<file path="src/rtl/apb_master_bridge_pkg.sv">
// Shared definitions for the APB master bridge: FSM state encoding,
// default watchdog limit and counter-width helpers.
package apb_master_bridge_pkg;

  typedef enum logic [1:0] {
    APBM_IDLE   = 2'd0,
    APBM_SETUP  = 2'd1,
    APBM_ACCESS = 2'd2,
    APBM_RESP   = 2'd3
  } apbm_state_e;

  localparam int unsigned DEF_APB_TIMEOUT = 255;

  function automatic int unsigned clog2(input int unsigned value);
    int unsigned result;
    result = 0;
    for (int unsigned v = 1; v < value; v = v << 1) begin
      result++;
    end
    return result;
  endfunction

  // Width of a counter holding 0..limit; never narrower than one bit.
  function automatic int unsigned tmo_cnt_width(input int unsigned limit);
    int unsigned w;
    w = clog2(limit + 1);
    return (w == 0) ? 1 : w;
  endfunction

endpackage

</file>
<file path="src/rtl/apb_master_bridge.sv">
// Single-outstanding core request to APB master transfer (SETUP/ACCESS),
// with a watchdog that aborts an ACCESS phase stuck on PREADY low.
module apb_master_bridge
  import apb_master_bridge_pkg::*;
#(
  parameter int unsigned BUS_WIDTH  = 16,
  parameter int unsigned DATA_WIDTH = 16,
  parameter int unsigned TIMEOUT    = DEF_APB_TIMEOUT
) (
  input  logic                  clk,
  input  logic                  reset,
  input  logic                  req_valid,
  input  logic                  req_write,
  input  logic [BUS_WIDTH-1:0]  req_addr,
  input  logic [DATA_WIDTH-1:0] req_wdata,
  output logic                  req_ready,
  output logic                  resp_valid,
  output logic [DATA_WIDTH-1:0] resp_rdata,
  output logic                  resp_err,
  output logic [BUS_WIDTH-1:0]  M_PADDR,
  output logic                  M_PWRITE,
  output logic                  M_PSELx,
  output logic                  M_PENABLE,
  output logic [DATA_WIDTH-1:0] M_PWDATA,
  input  logic [DATA_WIDTH-1:0] M_PRDATA,
  input  logic                  M_PREADY
);

  localparam int unsigned     CW       = tmo_cnt_width(TIMEOUT);
  localparam bit              TMO_EN   = (TIMEOUT != 0);
  localparam logic [CW-1:0]   TMO_LAST = CW'((TIMEOUT == 0) ? 0 : TIMEOUT - 1);

  apbm_state_e           r_state;
  logic [CW-1:0]         r_tmo_cnt;
  logic [BUS_WIDTH-1:0]  r_paddr;
  logic                  r_pwrite;
  logic                  r_psel;
  logic                  r_penable;
  logic [DATA_WIDTH-1:0] r_pwdata;
  logic                  r_resp_valid;
  logic [DATA_WIDTH-1:0] r_resp_rdata;
  logic                  r_resp_err;

  always_ff @(posedge clk or negedge reset) begin
    if (!reset) begin
      r_state      <= APBM_IDLE;
      r_tmo_cnt    <= '0;
      r_paddr      <= '0;
      r_pwrite     <= 1'b0;
      r_psel       <= 1'b0;
      r_penable    <= 1'b0;
      r_pwdata     <= '0;
      r_resp_valid <= 1'b0;
      r_resp_rdata <= '0;
      r_resp_err   <= 1'b0;
    end else begin
      unique case (r_state)
        APBM_IDLE: begin
          r_psel    <= 1'b0;
          r_penable <= 1'b0;
          if (req_valid) begin
            r_paddr   <= req_addr;
            r_pwrite  <= req_write;
            r_pwdata  <= req_wdata;
            r_psel    <= 1'b1;
            r_tmo_cnt <= '0;
            r_state   <= APBM_SETUP;
          end
        end
        APBM_SETUP: begin
          r_penable <= 1'b1;
          r_state   <= APBM_ACCESS;
        end
        APBM_ACCESS: begin
          if (M_PREADY) begin
            r_resp_rdata <= r_pwrite ? '0 : M_PRDATA;
            r_resp_err   <= 1'b0;
            r_resp_valid <= 1'b1;
            r_psel       <= 1'b0;
            r_penable    <= 1'b0;
            r_state      <= APBM_RESP;
          end else if (TMO_EN && (r_tmo_cnt == TMO_LAST)) begin
            r_resp_rdata <= '0;
            r_resp_err   <= 1'b1;
            r_resp_valid <= 1'b1;
            r_psel       <= 1'b0;
            r_penable    <= 1'b0;
            r_state      <= APBM_RESP;
          end else if (r_tmo_cnt != '1) begin
            // Saturates so a disabled watchdog can never wrap into a false match.
            r_tmo_cnt <= r_tmo_cnt + 1'b1;
          end
        end
        APBM_RESP: begin
          r_resp_valid <= 1'b0;
          r_resp_err   <= 1'b0;
          r_state      <= APBM_IDLE;
        end
        default: r_state <= APBM_IDLE;
      endcase
    end
  end

  assign req_ready  = (r_state == APBM_IDLE);
  assign resp_valid = r_resp_valid;
  assign resp_rdata = r_resp_rdata;
  assign resp_err   = r_resp_err;
  assign M_PADDR    = r_paddr;
  assign M_PWRITE   = r_pwrite;
  assign M_PSELx    = r_psel;
  assign M_PENABLE  = r_penable;
  assign M_PWDATA   = r_pwdata;

  a_enable_implies_sel: assert property (
    @(posedge clk) disable iff (!reset) r_penable |-> r_psel);

  a_access_stable: assert property (
    @(posedge clk) disable iff (!reset)
    (r_psel && r_penable) |=> ($stable(r_paddr) && $stable(r_pwrite) && $stable(r_pwdata)));

endmodule

</file>
<file path="config.mk">
export PLATFORM = ihp-sg13g2
export DESIGN_NAME = apb_master_bridge
export DESIGN_NICKNAME = d
export VERILOG_FILES = /design/src/rtl/apb_master_bridge_pkg.sv /design/src/rtl/apb_master_bridge.sv
export SDC_FILE = /design/constraint.sdc
export NUM_CORES = 1
export LEC_CHECK = 0
export ABC_AREA = 1
export BUFFER_PORTS_ARGS = -buffer_cell sg13g2_buf_2
export CAP_MARGIN = 5
export CORE_ASPECT_RATIO = 1.75
export CORE_UTILIZATION = 54
export CTS_BUF_LIST = sg13g2_buf_16
export CTS_CLUSTER_SIZE = 6
export DETAILED_ROUTE_END_ITERATION = 10
export PLACE_DENSITY = 0.87
export SLEW_MARGIN = 40
export SYNTH_ARGS = -nofsm -noshare
export SYNTH_HDL_FRONTEND = slang
export SYNTH_SLANG_ARGS = --single-unit
</file>
<file path="constraint.sdc">
create_clock -name clk -period 2.3 [get_ports clk]
set_clock_uncertainty 0.2 [all_clocks]
set_input_delay 0.115 -clock clk [delete_from_list [all_inputs] [get_ports clk]]
set_output_delay 0.115 -clock clk [all_outputs]
set_load 0.05 [all_outputs]
</file>
## Word level (Yosys, flattened, before mapping)

Index checks and enable logic that the tools add are counted.

| storage, ports and cells | value |
|---|---|
| latch bits | 0 |
| register bits | 63 |
| output and inout bits | 54 |
| logic and storage cells | 55 |
| ROM bits | 0 |
| memory bits (writable) | 0 |
| bits of input ports | 53 |
| memories kept | 0 |

| cells by class | value |
|---|---|
| reduce and logical (&&, ||, !) cells | 12 |
| eq/ne operators | 10 |
| shift-type cells | 0 |
| add/subtract/negate cells | 1 |
| mux-type cells | 22 |
| bitwise operators | 0 |
| magnitude comparators | 0 |
| $mul | 0 |
| divide/modulo/power cells | 0 |

Operators with widths:

| kind | count |
|---|---|
| two-way mux 16 bit | 3 |
| two-way mux 8 bit | 4 |
| case mux 8 bit (2 select lines) | 1 |
| AND reduction 2 bit | 6 |
| adder 8 x 1 -> 8 bit (second input constant) | 1 |
| equality test 8 bit (second input constant) | 1 |
| != test 2 bit (second input constant) | 4 |
| != test 8 bit (second input constant) | 1 |
| case mux 2 bit (4 select lines) | 1 |
| two-way mux 1 bit | 6 |
| two-way mux 2 bit | 3 |
| case mux 1 bit (2 select lines) | 3 |
| nonzero test 2 bit | 3 |
| AND reduction 5 bit | 1 |
| equality test 2 bit (second input constant) | 2 |
| != test 3 bit (second input constant) | 1 |
| case mux 1 bit (3 select lines) | 1 |
| nonzero test 3 bit | 1 |
| equality test 2 x 1 -> 1 bit (second input constant) | 1 |
| zero test 2 bit | 1 |

## Logic depth before layout (Yosys ltp)

Gate-level depths: netlist of the first run.

| logic depth | value |
|---|---|
| depth after elaboration | 5 |
| depth in mapped cells | 8 |
| depth with buffers taken out | 8 |

## Worst setup path before layout of the first run

Ideal clock, no wire load.

| timing path | value |
|---|---|
| kind | reg-to-reg |
| start point | register r_state[1] |
| end point | register r_paddr[0] (netlist: M_PADDR[0]) |
| slack | 0.920 ns |
| data required time | 1.979 ns |
| arrival time | 1.059 ns |
| buffers on the path | 2 |
| clock period less this slack | 1.380 ns |
| setup time | 0.121 ns |
| stages on the path, launching flop included | 6 |
| cell sequence | dfrbpq_1 > nor2_1 > nand2_1 > buf_4 > buf_2 > mux2_1 |

| between the ends | value |
|---|---|
| longest elaborated chain between the ends | 2 |

RTL lines:

| element | RTL line | source |
|---|---|---|
| start: declaration | apb_master_bridge.sv:33 | `apbm_state_e r_state;` |
| start signal: assignment | apb_master_bridge.sv:46 | `r_state <= APBM_IDLE;` |
| start signal: assignment | apb_master_bridge.sv:67 | `r_state <= APBM_SETUP;` |
| start signal: assignment | apb_master_bridge.sv:72 | `r_state <= APBM_ACCESS;` |
| zero test 2 bit | n/a |  |
| via req_ready | apb_master_bridge.sv:16 | `output logic req_ready,` |
| AND reduction 2 bit (no source line) | n/a |  |
| end signal: assignment | apb_master_bridge.sv:62 | `r_paddr <= req_addr;` |
| end: declaration | apb_master_bridge.sv:35 | `logic [BUS_WIDTH-1:0] r_paddr;` |

The timed path passes the listed nets, and every way through them passes these cells.
A chain may end at the register's enable or synchronous reset.

## Worst setup path in the final report of the first run

| timing path | value |
|---|---|
| start point | register r_state[0] |
| end point | register r_resp_rdata[15] (netlist: resp_rdata[15]) |

| between the ends | value |
|---|---|
| longest elaborated chain between the ends | 2 |

RTL lines:

| element | RTL line | source |
|---|---|---|
| equality test 2 bit | apb_master_bridge.sv:57 | `unique case (r_state)` |
| AND reduction 2 bit (no source line) | n/a |  |
| end signal: assignment | apb_master_bridge.sv:76 | `r_resp_rdata <= r_pwrite ? '0 : M_PRDATA;` |
| end: declaration | apb_master_bridge.sv:41 | `logic [DATA_WIDTH-1:0] r_resp_rdata;` |

Every way passes these cells.

==> results.py, run 1 <==
metrics = {
    "global_route": {
        "grt.total_usage_pct": 13.26,
        "grt_max_degree": 17,
        "antenna_found_initial": 0,
        "grt.overflow.total": 0,
        "grt_pass1_vias": 2734,
        "grt_pass1_wl_um": 23270,
    },
    "floorplanning": {
        "rows": 32,
        "die_w_um": 106.8,
        "die_area_mm2": 0.01717,
        "ioPinCount": 107,
        "taps": 0,
        "die_h_um": 160.7,
        "core_mm2": 0.008651,
        "start_util_pct": 56.35,
    },
    "route": {
        "vias": 2767,
        "initialDrtViolationCount": 299,
        "drtAntennaViolNets": 0,
        "first_pass_iters": 4,
        "drc": 0,
        "wire_per_inst_um": 36.74,
        "routed_via_density": 6.376,
        "drt_wl_total_um": 15950,
    },
    "outcome": {
        "status": "finished, violations left",
        "failed_checks": "max-fanout violations",
    },
    "pwr": {
        "p_total_mw": 5.669,
        "power_leakage_nw": 158.5,
        "power-per-cell-area_mw_per_mm2": 743.6,
        "vdd_drop_max_uv": 5664,
    },
    "clocking": {
        "clk_pin_slew_worst_paths_ns": 0.02,
        "cts_sinks": 63,
        "clk_path_buf_depth": 2,
        "clk_latency_ns": 0.21,
        "clock-root-buffer": "buf_16",
        "h-tree-depth": 4,
        "post_cts_resized": 0,
        "cts_buffers": 17,
        "cts_tree": "built",
    },
    "timing": {
        "setup_ws_ns": 0.6726,
        "setup_viol": 0,
        "drv_fanout": 1,
        "fin_crit_ns": 1.627,
        "worst_pin_slew_ns": 0.2659,
        "hold_viol": 0,
        "slew_headroom_pct": 89.40,
        "finalCritPeriodShare_pct": 70.76,
        "fmax_ghz": 0.6145,
        "drv_slew": 0,
        "rsz0062_at_grt": "false",
        "final.setup.tns_ns": 0,
    },
    "synthesis": {
        "synth_cell_types": 20,
        "synth_area_leaders": "dfrbpq_1, mux2_1, nand2_1",
        "syn_inst": 238,
        "synth_fp_nets": 291,
        "yosys_warnings": 1,
        "synth_top_area_share_pct": 63.30,
        "synth_area_per_cell_um2": 20.48,
        "ys_ff_latch": 63,
        "netlist_area_mm2": 0.004875,
        "ys_seq_area_share_pct": 63.30,
        "synth_largest_area_cell": "dfrbpq_1",
    },
    "final_layout": {
        "diodes": 0,
        "fin_nets": 488,
        "drive_gt1_share_pct": 32.95,
        "fin_area_mm2": 0.007624,
        "instances_no_fill": 434,
        "syn_to_final_growth_pct": 56.38,
    },
    "worst_hold_path": {
        "hold_class": "reg -> reg",
    },
    "place": {
        "dp.cells": 359,
        "post-dp-hpwl_um": 8386,
        "place_congestion": 0.5612,
        "port_buffers": 106,
        "postPlaceCellArea_mm2": 0.005917,
        "place_ws_ns": 0.8498,
    },
    "worst_setup_path": {
        "cp_data_arrival_time_ns": 1.51,
        "start_kind": "register",
        "cp_max_fo": 8,
        "cp-end-kind": "register",
        "required_ns": 2.19,
        "crit_type": "reg -> reg",
    },
    "flow_run": {
        "cap_viol_max_count": 0,
    },
}
## what timing repair did
action / CTS / global route
hold buffers: 57 / 0
setup buffers: 0 / 0
endpoints found under the hold margin: 54 / 0
## Yosys cell counts
| cell type | n |
|---|---|
| a21oi_1 | 4 |
| buf_1 | 2 |
| buf_2 | 5 |
| buf_4 | 1 |
| buf_8 | 1 |
| dfrbpq_1 | 63 |
| inv_1 | 14 |
| inv_2 | 1 |
| mux2_1 | 32 |
| nand2_1 | 58 |
| nand2_2 | 14 |
| nand2b_1 | 4 |
| nand2b_2 | 1 |
| nand3_1 | 6 |
| nand3b_1 | 1 |
| nand4_1 | 16 |
| nor2_1 | 8 |
| nor2_2 | 2 |
| nor3_1 | 2 |
| o21ai_1 | 3 |
## layout by cell type, fill, tap and decap left out, drive strengths merged, types with 4 or more instances in the layout
| cell type | netlist | final |
|---|---|---|
| mux2 | 32 | 32 |
| nand2 | 72 | 72 |
| nand2b | 5 | 5 |
| nor2 | 10 | 10 |
| dlygate4sd3 | 0 | 57 |
| nand3 | 6 | 6 |
| buf | 9 | 147 |
| a21oi | 4 | 4 |
| nand4 | 16 | 16 |
| inv | 15 | 16 |
| dfrbpq | 63 | 63 |
## metrics by stage
| step | util (%) | hold WS [ns] |
|---|---|---|
| final | 88.13 | 0.08524 |
| after global routing | 88.13 | 0.1042 |
| after CTS | 88.13 | 0.08762 |
| after detailed placement | 68.39 | 0.07780 |
| after global placement | 68.39 | 0.07647 |
| after floorplan | - | 0.01201 |
## registers in the layout, indices dropped and copies added, names as in the netlist
name        cells
r_tmo_cnt       8
resp_valid      1
M_PWRITE        1
resp_err        1
M_PADDR        16
M_PSELx         1
r_state         2
M_PENABLE       1
M_PWDATA       16
resp_rdata     16
## final timing paths
| kind | start | endpoint | slack [ns] | cells after the start |
|---|---|---|---|---|
| max in group asynchronous | reset | resp_rdata[5] | 0.84 | 5 |
| max | r_state[0] | resp_rdata[15] | 0.67 | 7 |
| min reg2reg | resp_rdata[10] | resp_rdata[10] | 0.09 | 2 |
| min in group asynchronous | reset | M_PWDATA[15] | 0.29 | 2 |
| max reg2reg | r_state[0] | resp_rdata[15] | 0.67 | 7 |
| min | resp_rdata[10] | resp_rdata[10] | 0.09 | 2 |
## critical path: stages (launching register included)
cell	delay, ns
dfrbpq_1	0.19
inv_1	0.06
nand2_2	0.12
inv_2	0.09
buf_1	0.20
nand4_1	0.15
dlygate4sd3_1	0.44
nand2_1	0.06
## kinds of logic after synthesis
family / count (synthesis) / share of synthesized area [%]
AO/OA/AOI/OAI: 7 / 1.303
flip-flops: 63 / 63.30
buffers and inverters: 24 / 3.722
multiplexers: 32 / 11.91
AND/OR/NAND/NOR: 112 / 19.76
## final cells by class
cell class	instances	area, µm²
multi-input cells	151	1608
clock buffers	17	771.1
fillers	215	1027
inverters	15	83.46
repair buffers	187	2070
clock inverters	1	5.443
flip-flops and latches	63	3086
## metal layers
metal   up-vias  GRT usage, %  routed length [µm]
Metal5        -             0                  36
Metal2     1337         39.31                9347
Metal1     1232             -                   -
Metal3      193         13.95                4936
Metal4        5         2.465                1626
## power breakdown
group	internal [mW]	switching (mW)
logic	0.598	1.24
clock network	1.07	0.425
registers	2.12	0.217
total	3.78	1.89
Power figures use the tool's default switching activity.
==> run 2: changes to the inputs <==
Settings changed: CORE_UTILIZATION 54 to 45, PLACE_DENSITY 0.87 to 0.77.
Clock period 2.3 ns to 1.4 ns, I/O delays scaled along.
==> results.py, run 2 (synthesis gave the netlist of run 1 again) <==
metrics = {
    "outcome": {
        "status": "finished, violations left",
        "failed_checks": "max-fanout violations",
    },
    "worst_setup_path": {
        "crit_type": "reg -> reg",
        "cp_data_arrival_time_ns": 1.18,
        "required_ns": 1.29,
        "cp-end-kind": "register",
        "start_kind": "register",
        "max_stage_delay_ns": 0.41,
        "cp_cell_sequence": "inv_1 > nand2_2 > inv_4 > nand4_1 > dlygate4sd3_1 > nand2_1",
        "cp_max_fo": 8,
        "crit_family": "buffers and inverters",
        "crit_buf_inv": 3,
        "cpMaxStageDelayCell": "dlygate4sd3_1",
    },
    "final_layout": {
        "multi_input_area_mm2": 0.001608,
        "drive_gt1_share_pct": 34.64,
        "fillers": 429,
        "final_cell_mix": "buf_2, dfrbpq_1, nand2_1, dlygate4sd3_1, mux2_1",
        "register_area_mm2": 0.003086,
        "final_common_cell": "buf_2",
        "fin_nets": 487,
        "syn_to_final_growth_pct": 56.12,
        "diodes": 0,
    },
    "floorplanning": {
        "die_h_um": 172.7,
        "die_area_mm2": 0.01963,
        "taps": 0,
        "rows": 36,
        "start_util_pct": 45.79,
        "die_w_um": 113.7,
        "ioPinCount": 107,
        "core_mm2": 0.01065,
    },
    "clocking": {
        "cts_buffers": 17,
        "cts_setup_buffers": 0,
        "clk_path_buf_depth": 2,
        "clk_pin_slew_worst_paths_ns": 0.02,
        "cts_tree": "built",
        "cts_sinks": 63,
        "h-tree-depth": 4,
        "clk_latency_ns": 0.21,
        "clock-root-buffer": "buf_16",
    },
    "global_route": {
        "grt_pass1_vias": 2443,
        "grt.overflow.total": 0,
        "antenna_found_initial": 0,
        "grt.total_usage_pct": 8.282,
        "grt_max_degree": 17,
        "grt_pass1_wl_um": 17040,
    },
    "pwr": {
        "p_int_mw": 6.227,
        "power_leakage_nw": 272.6,
        "pwr-share-seq_pct": 41.8,
        "sw_frac_of_total_pct": 30.97,
        "comb_power_share_pct": 32.0,
        "switchingPower_mw": 2.794,
        "power-per-cell-area_mw_per_mm2": 1185,
        "vdd_drop_max_uv": 15670,
        "clkPwrFrac_pct": 26.2,
    },
    "route": {
        "drt_wl_total_um": 11380,
        "drc": 0,
        "vias": 2308,
        "first_pass_iters": 4,
        "routed_via_density": 5.330,
        "drtAntennaViolNets": 0,
        "wire_per_inst_um": 26.27,
        "initialDrtViolationCount": 83,
    },
    "timing": {
        "worst_pin_slew_ns": 0.2462,
        "final.setup.tns_ns": 0,
        "fin_crit_ns": 1.291,
        "drv_slew": 0,
        "rsz0062_at_grt": "false",
        "setup_viol": 0,
        "fmax_ghz": 0.7749,
        "finalCritPeriodShare_pct": 92.18,
        "slew_headroom_pct": 90.18,
        "hold_viol": 0,
        "whs_ns": 0.08403,
        "drv_fanout": 1,
    },
    "place": {
        "post-dp-hpwl_um": 8200,
        "port_buffers": 106,
        "place_congestion": 0.5334,
    },
    "worst_hold_path": {
        "hold_class": "reg -> reg",
    },
    "flow_run": {
        "cap_viol_max_count": 0,
    },
}
-- run 2: cell count changes in the layout (fill, tap and decap cells not counted), sizes merged --
cell / before / now
buf: 147 / 149
dlygate4sd3: 57 / 54
-- run 2: cell type report --
cell class	count	share of cell area, %
clock buffer	17	10.13
clock inverter	1	0.07151
inverter	15	1.144
multi-input combinational	151	21.12
sequential	63	40.55
timing repair buffer	186	26.98
-- run 2: repair_timing --
| action | in CTS | in global routing |
|---|---|---|
| endpoints found under the setup margin | 0 | 2 |
| resized for setup | 0 | 2 |
| hold buffers | 54 | 0 |
| endpoints found under the hold margin | 55 | 0 |
-- run 2: final timing paths --
| path | to | slack, ns | from | depth (start not counted) |
|---|---|---|---|---|
| setup / recovery | resp_rdata[1] | 0.11 | r_state[0] | 6 |
| hold / removal | resp_rdata[3] | 0.08 | resp_rdata[3] | 2 |
| setup reg to reg | resp_rdata[1] | 0.11 | r_state[0] | 6 |
| hold reg to reg | resp_rdata[3] | 0.08 | resp_rdata[3] | 2 |
| max in group asynchronous | resp_rdata[7] | 0.16 | reset | 5 |
| min in group asynchronous | resp_rdata[5] | 0.27 | reset | 2 |
-- run 2: through the flow --
| step | std cells | total power [mW] | worst slack (ns) | area (µm²) | util, % |
|---|---|---|---|---|---|
| 6_report | 433 | 9.021 | 0.1095 | 7611 | 71.49 |
| 5_1_grt | 433 | 9.347 | 0.01249 | 7611 | 71.49 |
| 4_1_cts | 433 | 9.036 | 0.06406 | 7606 | 71.44 |
| 3_5_place_dp | 361 | 6.556 | 0.1136 | 5948 | 55.86 |
| 3_3_place_gp | 360 | 6.496 | 0.1799 | 5940 | 55.79 |
| 2_1_floorplan | 238 | 5.661 | 0.02047 | 4875 | - |
-- run 2: worst min-delay path, stage by stage (launching register included) --
cell	delay (ns)
dfrbpq_1	0.17
nand2_1	0.04
nand2_1	0.04
-- run 2: power groups by stage --
stage / logic (mW) / registers (mW) / clock network [mW]
6_report: 2.89 / 3.77 / 2.36
4_1_cts: 2.88 / 3.77 / 2.39
2_1_floorplan: 0.818 / 4.84 / 0
3_5_place_dp: 2.78 / 3.78 / 0
5_1_grt: 3.04 / 3.84 / 2.46
3_3_place_gp: 2.74 / 3.76 / 0
-- run 2: routing by layer --
layer / track usage, % / wire [µm] / up-vias
Metal1: - / - / 1238
Metal2: 24.21 / 7093 / 1021
Metal3: 10.13 / 3826 / 49
Metal4: 0.4618 / 455 / 0
Metal5: 0 / 0 / -
